$ cat src/rtl/pipeline_hazard_ctrl_if.sv
// rtl/pipeline_hazard_ctrl_if.sv - hazard controller signal bundle
// Purpose: groups the pipeline-side hazard inputs and the controller outputs.
// Modports:
//   master - pipeline side.
//            Drives if_id_rs/rt, id_ex_rt, id_ex_mem_read, branch_taken and mem_busy.
//            Receives the enables, the flushes, state and the perf counters.
//   slave  - hazard controller side (the reverse directions).
interface pipeline_hazard_ctrl_if #(
  parameter int CNT_W = 16
);
  logic [4:0]       if_id_rs;
  logic [4:0]       if_id_rt;
  logic [4:0]       id_ex_rt;
  logic             id_ex_mem_read;
  logic             branch_taken;
  logic             mem_busy;
  logic             pc_write;
  logic             if_id_write;
  logic             ex_mem_write;
  logic             if_id_flush;
  logic             id_ex_flush;
  logic [1:0]       state;
  logic [CNT_W-1:0] stall_count;
  logic [CNT_W-1:0] flush_count;

  modport master (
    output if_id_rs, if_id_rt, id_ex_rt, id_ex_mem_read, branch_taken, mem_busy,
    input  pc_write, if_id_write, ex_mem_write, if_id_flush, id_ex_flush,
    input  state, stall_count, flush_count
  );

  modport slave (
    input  if_id_rs, if_id_rt, id_ex_rt, id_ex_mem_read, branch_taken, mem_busy,
    output pc_write, if_id_write, ex_mem_write, if_id_flush, id_ex_flush,
    output state, stall_count, flush_count
  );
endinterface

$ cat src/rtl/pipeline_hazard_ctrl.sv
// rtl/pipeline_hazard_ctrl.sv - stall/flush sequencer for the 5-stage pipeline
// Purpose: resolves data-memory freezes, taken-branch redirects and load-use hazards.
//          The priority is mem_busy > branch > load-use.
//          It drives the pipeline register enables and the bubble controls.
// Ports:
//   clock   - single clock; all state changes on posedge.
//   reset_n - asynchronous active-low reset.
//             While low: enables are 0 and both flushes are 1.
//   hz      - slave modport of pipeline_hazard_ctrl_if (hazard inputs, enables, flushes, state, counters).
// Parameters:
//   FLUSH_CYCLES - IF/ID flush cycles after a taken branch (1..7).
//   CNT_W        - width of the performance counters.
// Optional feature macro: PERF_CNT_EN.
//   Builds the saturating stall_count and flush_count counters.
//   Without it, both counters are tied to 0.
module pipeline_hazard_ctrl #(
  parameter int FLUSH_CYCLES = 1,
  parameter int CNT_W        = 16
) (
  input  logic                 clock,
  input  logic                 reset_n,
  pipeline_hazard_ctrl_if.slave hz
);

  typedef enum logic [1:0] {
    RUN      = 2'd0,
    MEM_WAIT = 2'd1,
    FLUSH    = 2'd2
  } state_e;

  localparam logic [2:0] RELOAD = 3'(FLUSH_CYCLES - 1);

  state_e     state_q, state_d, mode;
  logic [2:0] cnt_q, cnt_d;
  logic       pend_q, pend_d;
  logic       pc_w, ifid_w, exmem_w, ifid_fl, idex_fl;
  logic       load_use, branch_ev, legal_st;

  assign load_use  = hz.id_ex_mem_read && (hz.id_ex_rt != 5'd0) &&
                     ((hz.id_ex_rt == hz.if_id_rs) || (hz.id_ex_rt == hz.if_id_rt));
  assign branch_ev = hz.branch_taken || pend_q;
  assign legal_st  = (state_q == RUN) || (state_q == MEM_WAIT) || (state_q == FLUSH);

  always_ff @(posedge clock or negedge reset_n) begin
    if (!reset_n) begin
      state_q <= RUN;
      cnt_q   <= 3'd0;
      pend_q  <= 1'b0;
    end else begin
      state_q <= state_d;
      cnt_q   <= cnt_d;
      pend_q  <= pend_d;
    end
  end

  always_comb begin
    state_d = state_q;
    cnt_d   = cnt_q;
    pend_d  = pend_q;
    pc_w    = 1'b1;
    ifid_w  = 1'b1;
    exmem_w = 1'b1;
    ifid_fl = 1'b0;
    idex_fl = 1'b0;
    // The release cycle of MEM_WAIT behaves like the state that was frozen.
    // A non-zero cnt means a flush sequence was interrupted.
    mode = state_q;
    if (state_q == MEM_WAIT) mode = (cnt_q != 3'd0) ? FLUSH : RUN;

    if (hz.mem_busy && legal_st) begin
      pc_w    = 1'b0;
      ifid_w  = 1'b0;
      exmem_w = 1'b0;
      state_d = MEM_WAIT;
      // A branch during a freeze is remembered until the memory is released.
      if (hz.branch_taken) pend_d = 1'b1;
    end else begin
      case (mode)
        RUN: begin
          state_d = RUN;
          if (branch_ev) begin
            ifid_fl = 1'b1;
            idex_fl = 1'b1;
            pend_d  = 1'b0;
            if (RELOAD != 3'd0) begin
              state_d = FLUSH;
              cnt_d   = RELOAD;
            end
          end else if (load_use) begin
            pc_w    = 1'b0;
            ifid_w  = 1'b0;
            idex_fl = 1'b1;
          end
        end
        FLUSH: begin
          ifid_fl = 1'b1;
          if (branch_ev) begin
            idex_fl = 1'b1;
            pend_d  = 1'b0;
            cnt_d   = RELOAD;
            state_d = (RELOAD == 3'd0) ? RUN : FLUSH;
          end else if (cnt_q <= 3'd1) begin
            cnt_d   = 3'd0;
            state_d = RUN;
          end else begin
            cnt_d   = cnt_q - 3'd1;
            state_d = FLUSH;
          end
        end
        default: begin
          state_d = RUN;
          cnt_d   = 3'd0;
          pend_d  = 1'b0;
        end
      endcase
    end

    if (!reset_n) begin
      pc_w    = 1'b0;
      ifid_w  = 1'b0;
      exmem_w = 1'b0;
      ifid_fl = 1'b1;
      idex_fl = 1'b1;
    end
  end

  assign hz.pc_write     = pc_w;
  assign hz.if_id_write  = ifid_w;
  assign hz.ex_mem_write = exmem_w;
  assign hz.if_id_flush  = ifid_fl;
  assign hz.id_ex_flush  = idex_fl;
  assign hz.state        = state_q;

`ifdef PERF_CNT_EN
  localparam logic [CNT_W-1:0] ONE = {{(CNT_W-1){1'b0}}, 1'b1};
  logic [CNT_W-1:0] stall_q, flush_q;

  always_ff @(posedge clock or negedge reset_n) begin
    if (!reset_n) begin
      stall_q <= '0;
      flush_q <= '0;
    end else begin
      if (!pc_w && (stall_q != {CNT_W{1'b1}})) stall_q <= stall_q + ONE;
      if (ifid_fl && (flush_q != {CNT_W{1'b1}})) flush_q <= flush_q + ONE;
    end
  end

  assign hz.stall_count = stall_q;
  assign hz.flush_count = flush_q;
`else
  assign hz.stall_count = {CNT_W{1'b0}};
  assign hz.flush_count = {CNT_W{1'b0}};
`endif

endmodule

$ cat src/flat_wrapper.sv
// flat-port wrapper written by rule: the top's interface ports become plain ports
module pipeline_hazard_ctrl_flat 
#(
  parameter int FLUSH_CYCLES = 1,
  parameter int CNT_W        = 16
)
  (clock, reset_n, hz_if_id_rs, hz_if_id_rt, hz_id_ex_rt, hz_id_ex_mem_read, hz_branch_taken, hz_mem_busy, hz_pc_write, hz_if_id_write, hz_ex_mem_write, hz_if_id_flush, hz_id_ex_flush, hz_state, hz_stall_count, hz_flush_count);
  pipeline_hazard_ctrl_if #(.CNT_W(CNT_W)) hz_i ();
  input  logic clock;
  input  logic reset_n;
  input wire logic [$bits(hz_i.if_id_rs)-1:0] hz_if_id_rs;
  input wire logic [$bits(hz_i.if_id_rt)-1:0] hz_if_id_rt;
  input wire logic [$bits(hz_i.id_ex_rt)-1:0] hz_id_ex_rt;
  input wire logic [$bits(hz_i.id_ex_mem_read)-1:0] hz_id_ex_mem_read;
  input wire logic [$bits(hz_i.branch_taken)-1:0] hz_branch_taken;
  input wire logic [$bits(hz_i.mem_busy)-1:0] hz_mem_busy;
  output wire logic [$bits(hz_i.pc_write)-1:0] hz_pc_write;
  output wire logic [$bits(hz_i.if_id_write)-1:0] hz_if_id_write;
  output wire logic [$bits(hz_i.ex_mem_write)-1:0] hz_ex_mem_write;
  output wire logic [$bits(hz_i.if_id_flush)-1:0] hz_if_id_flush;
  output wire logic [$bits(hz_i.id_ex_flush)-1:0] hz_id_ex_flush;
  output wire logic [$bits(hz_i.state)-1:0] hz_state;
  output wire logic [$bits(hz_i.stall_count)-1:0] hz_stall_count;
  output wire logic [$bits(hz_i.flush_count)-1:0] hz_flush_count;
  assign hz_i.if_id_rs = hz_if_id_rs;
  assign hz_i.if_id_rt = hz_if_id_rt;
  assign hz_i.id_ex_rt = hz_id_ex_rt;
  assign hz_i.id_ex_mem_read = hz_id_ex_mem_read;
  assign hz_i.branch_taken = hz_branch_taken;
  assign hz_i.mem_busy = hz_mem_busy;
  assign hz_pc_write = hz_i.pc_write;
  assign hz_if_id_write = hz_i.if_id_write;
  assign hz_ex_mem_write = hz_i.ex_mem_write;
  assign hz_if_id_flush = hz_i.if_id_flush;
  assign hz_id_ex_flush = hz_i.id_ex_flush;
  assign hz_state = hz_i.state;
  assign hz_stall_count = hz_i.stall_count;
  assign hz_flush_count = hz_i.flush_count;
  pipeline_hazard_ctrl #(.FLUSH_CYCLES(FLUSH_CYCLES), .CNT_W(CNT_W)) u_core (.clock(clock), .reset_n(reset_n), .hz(hz_i));
endmodule
$ cat config.mk
export PLATFORM = ihp-sg13g2
export DESIGN_NAME = pipeline_hazard_ctrl_flat
export DESIGN_NICKNAME = d
export VERILOG_FILES = /design/src/rtl/pipeline_hazard_ctrl_if.sv /design/src/rtl/pipeline_hazard_ctrl.sv /design/src/flat_wrapper.sv
export SDC_FILE = /design/constraint.sdc
export NUM_CORES = 1
export LEC_CHECK = 0
export ABC_AREA = 1
export BUFFER_PORTS_ARGS = -buffer_cell sg13g2_buf_2
export CORE_AREA = 30 30 93 96
export CTS_BUF_LIST = sg13g2_buf_8
export CTS_CLUSTER_SIZE = 5
export DETAILED_ROUTE_END_ITERATION = 8
export DIE_AREA = 0 0 123 126
export RECOVER_POWER = 100
export SYNTH_ARGS = -nofsm -noshare
export SYNTH_HDL_FRONTEND = slang
export SYNTH_SLANG_ARGS = --single-unit
$ cat constraint.sdc
create_clock -name clock -period 1.5 [get_ports clock]
set_clock_uncertainty 0.15 [all_clocks]
set_input_delay 0.45 -clock clock [delete_from_list [all_inputs] [get_ports clock]]
set_output_delay 0.45 -clock clock [all_outputs]
set_load 0.1 [all_outputs]
==> results.py, run 1 <==
metrics = {
    "run_status": {
        "status": "finished, violations left",
        "violations": "negative setup slack",
    },
    "min_path": {
        "hold_depth": 2,
        "hold_path_class": "register to register",
        "whs_endpoint": "u_core.cnt_q[2]",
        "min_from": "u_core.cnt_q[2]",
    },
    "worst_setup_path": {
        "r2r_end": "u_core.cnt_q[1]",
        "start_kind": "primary input",
        "worstPathRequired_ns": 0.90,
        "r2r-start": "u_core.cnt_q[0]",
        "critPathMaxFanout": 2,
        "r2r_slack_ns": 0.38,
        "endpoint_kind": "output port",
        "worstPathArrival_ns": 1.19,
        "crit_type": "primary input to output port",
        "r2r.worst_path.cells": 8,
    },
    "place": {
        "port_buffers": 26,
        "pre_cts_ws_ns": -0.3240,
        "hpwl_um": 3336,
        "gp_congestion": 0.5318,
    },
    "sta": {
        "grt_setup_unrepaired": "yes",
        "fmax_mhz": 560.0,
        "layout_setup_ws_ns": -0.2858,
        "hold_viol": 0,
        "final-setup-viol-count": 4,
        "drv_fanout": 0,
        "maxSlewHeadroom": 0.9138,
        "hold_ws_ns": 0.1348,
        "worstMarginPinSlew_ns": 0.2162,
        "finalCritPeriodShare": 1.191,
        "drv_slew": 0,
        "min_period_ns": 1.786,
    },
    "synth": {
        "synth_top_area_share": 0.2700,
        "ys.flop_type": "dfrbpq_1",
        "synth_xor_area_frac": 0.1467,
        "yosys.area_share.simple": 0.2233,
        "synth_compound_area_frac": 0.08333,
        "synth_mux_area_frac": 0,
        "synthTopCellsByArea": "dfrbpq_1 (27%), buf_1 (22%), xnor2_1 (11%)",
        "synth_top_cell_by_area": "dfrbpq_1",
        "yosysSeqAreaShare": 0.2700,
        "synth_comb_area_leader": "buffers and inverters",
        "synth_common_cells": "buf_1 (33), nand2_1 (11), xnor2_1 (8)",
        "yosys_warnings": 1,
        "synth_area_per_cell_sq_um": 11.22,
        "syn_inst": 97,
        "synth_cell_type_count": 21,
        "ys_seq_elements": 6,
        "synth_most_common_cell": "buf_1",
        "synth_area_sq_um": 1089,
    },
    "floorplan": {
        "die-area_sq_um": 15500,
        "dieWidth_um": 123,
        "num_tap_cells": 0,
        "ios": 59,
        "die_h_um": 126,
        "initial_utilization": 0.2715,
        "core_sq_um": 4010,
        "fp-row-count": 17,
    },
    "cells_and_area": {
        "fillers": 246,
        "multi_input_comb_area_sq_um": 538.9,
        "antenna_cells": 0,
        "drive_gt1_frac": 0.3732,
        "ff_latch_area_sq_um": 297.6,
        "syn_to_final_growth_pct": 75.33,
        "finalNetCount": 163,
    },
    "global_route": {
        "grt_pass1_wl_um": 5558,
        "grt_max_degree": 7,
        "antenna_found_initial": 0,
        "globalRouteTotalUtil": 0.03460,
        "grt_pass1_vias": 681,
        "gr-total-overflow": 0,
    },
    "pwr": {
        "power_leakage_nw": 148.7,
        "power_density_nw_per_um2": 452.6,
        "power.ir.vdd_worst_mv": 2.976,
    },
    "route": {
        "detail_route.first_pass.iterations": 3,
        "wl_per_cell_um": 27.15,
        "first_iter_violations": 26,
        "post_drt_via_cell_ratio": 4.162,
        "drtAntennaViolNets": 0,
        "num_vias": 591,
        "wl_um": 3856,
        "drcViolationCount": 0,
    },
    "clocking": {
        "clockBufferDepth": 2,
        "htreeDepth": 1,
        "cts_tree": "built",
        "clock_latency_ns": 0.12,
        "clock-sinks": 6,
        "path_clk_slew_ns": 0.02,
        "root_buffer": "buf_8",
        "numCtsBuffers": 3,
    },
    "job": {
        "maxCapViolCount": 0,
    },
}
[power breakdown]
group | switching [mW] | internal (mW)
Clock | 0.0503 | 0.149
Combinational | 0.285 | 0.118
Sequential | 0.0138 | 0.248
Total | 0.349 | 0.515
[layer usage]
metal	wire length [um]	global-route usage	share of wire
Metal4	11	0	0.0029
Metal2	2260	0.09083	0.59
Metal3	1584	0.05245	0.41
Metal5	0	0	0
[cells in the final DEF, fill, tap and decap left out, drive strengths merged]
cell type / instances
a21oi: 4
inv: 9
nor3: 1
dfrbpq: 6
nor4: 1
nor2: 10
o21ai: 4
nand2: 13
xor2: 3
nand3: 2
xnor2: 8
and2: 1
buf: 46
nand4: 1
tielo: 32
a21o: 1
[how the worst max path moves through the flow]
stage	slack (ns)	depth (start not counted)	from	end
after global routing	-0.37	9	hz_id_ex_rt[4]	hz_if_id_write
after CTS	-0.29	9	hz_if_id_rs[4]	hz_if_id_write
after detailed placement	-0.32	9	hz_id_ex_rt[0]	hz_if_id_write
after global placement	-0.31	9	hz_id_ex_rt[0]	hz_pc_write
final	-0.29	9	hz_if_id_rs[3]	hz_if_id_write
after floorplan	-0.51	6	u_core.hz.state[1]	hz_pc_write
[flip-flops by register name, indices dropped and copies added (netlist names)]
name	count
u_core.cnt_q	3
u_core.hz.state	2
u_core.pend_q	1
[logic make-up (layout without fill, tap and decap cells)]
family / count (synthesis) / after routing
buffers and inverters: 41 / 55
AND/OR/NAND/NOR: 29 / 29
XOR/XNOR: 11 / 11
other: 1 / 32
AO/OA/AOI/OAI: 9 / 9
flip-flops: 6 / 6
[timing repair]
action,in CTS,in global routing
endpoints found under the setup margin,4,9
setup buffers,5,3
gates resized for setup,14,4
hold buffers,0,0
pin swaps,19,9
[metrics by stage]
stage	setup TNS (ns)	std cells	total power, mW	utilization	instance area, sq um
finish	-0.9250	142	0.8639	0.4760	1909
detailed placement	-0.9942	133	0.6288	0.4005	1606
global placement	-0.9445	133	0.6233	0.4005	1606
global route	-1.241	142	0.8991	0.4760	1909
floorplan	-1.025	128	0.5570	-	1379
CTS	-0.8872	142	0.8540	0.4697	1883
[cell type report]
type / count / area share
repair buffers: 43 / 0.3707
multi-input cells: 49 / 0.2823
flip-flops and latches: 6 / 0.1559
tie cells: 32 / 0.1217
clock buffers: 3 / 0.03707
inverters: 8 / 0.02947
clock inverters: 1 / 0.002852
[worst max-delay path, stage by stage]
cell and delay (ns):
buf_2 0.06, xnor2_1 0.09, nand2_1 0.07, nor2_1 0.07, nand2_1 0.06, nand2_2 0.04, nand4_1 0.09, and2_2 0.15
buf_16 0.11
Power figures use the tool's default switching activity.
==> run 2: changes to the inputs <==
--- a/config.mk
+++ b/config.mk
@@ -12,6 +12,7 @@
 export CTS_CLUSTER_SIZE = 5
 export DETAILED_ROUTE_END_ITERATION = 8
 export DIE_AREA = 0 0 123 126
+export PLACE_DENSITY_LB_ADDON = 0.12
 export RECOVER_POWER = 100
 export SYNTH_ARGS = -nofsm -noshare
 export SYNTH_HDL_FRONTEND = slang
==> results.py, run 2 (synthesis gave the netlist of run 1 again) <==
metrics = {
    "run_status": {
        "status": "finished, violations left",
        "violations": "negative setup slack",
    },
    "route": {
        "drcViolationCount": 0,
        "drtAntennaViolNets": 0,
        "wl_metal4_um": 12,
        "num_vias": 545,
        "routed.top_layer": "Metal4",
        "first_iter_violations": 16,
        "metal3_wirelength_um": 1368,
        "detail_route.first_pass.iterations": 2,
        "wl_per_cell_um": 25.96,
        "wl_um": 3582,
        "metal2_length_um": 2201,
        "post_drt_via_cell_ratio": 3.949,
    },
    "clocking": {
        "root_buffer": "buf_8",
        "clock-sinks": 6,
        "holdBufCountCts": 0,
        "htreeDepth": 1,
        "path_clk_slew_ns": 0.02,
        "cts_tree": "built",
        "numCtsBuffers": 3,
        "clock_latency_ns": 0.12,
        "clockBufferDepth": 2,
    },
    "global_route": {
        "globalRouteTotalUtil": 0.03215,
        "antenna_found_initial": 0,
        "grt_pass1_wl_um": 5054,
        "gr-total-overflow": 0,
        "grt_max_degree": 7,
        "grt_pass1_vias": 608,
    },
    "sta": {
        "fmax_mhz": 570.8,
        "drv_slew": 0,
        "maxSlewHeadroom": 0.8311,
        "drv_fanout": 0,
        "hold_viol": 0,
        "finalCritPeriodShare": 1.168,
        "worstMarginPinSlew_ns": 0.4235,
        "final-setup-viol-count": 4,
        "grt_setup_unrepaired": "yes",
        "min_period_ns": 1.752,
        "layout_setup_ws_ns": -0.2520,
    },
    "floorplan": {
        "ios": 59,
        "core_sq_um": 4010,
        "die-area_sq_um": 15500,
        "num_tap_cells": 0,
        "dieWidth_um": 123,
        "fp-row-count": 17,
        "die_h_um": 126,
        "initial_utilization": 0.2715,
    },
    "pwr": {
        "power_density_nw_per_um2": 467.6,
        "power_leakage_nw": 151.6,
        "power.ir.vdd_worst_mv": 1.105,
    },
    "cells_and_area": {
        "syn_to_final_growth_pct": 68.33,
        "finalNetCount": 159,
        "drive_gt1_frac": 0.3841,
        "instances_no_fill": 138,
        "antenna_cells": 0,
        "layout_commonest_cell": "tielo",
        "fillers": 251,
        "layout_common_cells": "tielo (32), buf_1 (14), buf_2 (13), buf_8 (9), xnor2_1 (8)",
        "largest_reg_flops": 3,
        "final_util": 0.4570,
        "largest-register": "u_core.cnt_q",
    },
    "worst_setup_path": {
        "worstPathRequired_ns": 0.90,
        "critPathMaxFanout": 2,
        "endpoint_kind": "output port",
        "crit_type": "primary input to output port",
        "worstPathArrival_ns": 1.15,
        "start_kind": "primary input",
    },
    "min_path": {
        "hold_path_class": "register to register",
    },
    "place": {
        "gp_congestion": 0.5474,
        "port_buffers": 26,
        "dp_cells": 133,
        "hpwl_um": 3212,
    },
    "job": {
        "maxCapViolCount": 0,
    },
}
[run 2: worst max-delay path, stage by stage]
cell and delay (ns):
buf_2 0.06, xnor2_1 0.09, nand2_1 0.07, nor2_2 0.06
nand2_2 0.05, nand2_2 0.04, nand4_1 0.08, and2_2 0.15
buf_16 0.11
[run 2: area by class of cell]
type	count	area [sq um]	area share
repair buffers	39	633.2	0.3455
clock inverters	1	5.443	0.002970
multi-input cells	49	533.4	0.2911
clock buffers	3	70.76	0.03861
flip-flops and latches	6	301.2	0.1644
tie cells	32	232.2	0.1267
inverters	8	56.25	0.03069
[run 2: layer usage]
metal	vias up	global-route usage
Metal1	323	-
Metal2	218	0.09083
Metal3	4	0.04390
Metal4	0	0
Metal5	-	0
[run 2: timing repair]
item                       4_1_cts  5_1_grt
pin swaps                       14        4
setup buffers                    1        0
setup endpoints to repair        4        5
gates resized for setup         12        5
[run 2: worst paths after layout]
| kind | to | depth (start not counted) | start | slack [ns] |
|---|---|---|---|---|
| worst max-delay path | hz_if_id_write | 9 | hz_if_id_rs[3] | -0.25 |
| worst min-delay path | u_core.cnt_q[2] | 2 | u_core.cnt_q[2] | 0.12 |
| worst max register to register | u_core.cnt_q[1] | 8 | u_core.cnt_q[0] | 0.35 |
| worst min register to register | u_core.cnt_q[2] | 2 | u_core.cnt_q[2] | 0.12 |
| max in group asynchronous | u_core.hz.state[0] | 3 | reset_n | 0.55 |
| min in group asynchronous | u_core.cnt_q[0] | 3 | reset_n | 0.63 |
[run 2: stage by stage]
| step | total power [mW] | cell area [sq um] | hold slack, ns | worst slack, ns | TNS [ns] |
|---|---|---|---|---|---|
| 4_1_cts | 0.8527 | 1807 | 0.1241 | -0.2695 | -0.8110 |
| 6_report | 0.8569 | 1833 | 0.1215 | -0.2520 | -0.7418 |
| 5_1_grt | 0.8942 | 1833 | 0.1406 | -0.3577 | -1.116 |
| 2_1_floorplan | 0.5570 | 1379 | 0.1044 | -0.5086 | -1.025 |
| 3_5_place_dp | 0.6282 | 1606 | 0.1182 | -0.3323 | -1.024 |
| 3_3_place_gp | 0.6269 | 1606 | 0.1161 | -0.3057 | -0.9432 |
[run 2: where the power goes]
group / switching (mW) / internal (mW)
Combinational: 0.279 / 0.112
Clock: 0.0512 / 0.149
Sequential: 0.0143 / 0.252
Total: 0.345 / 0.512
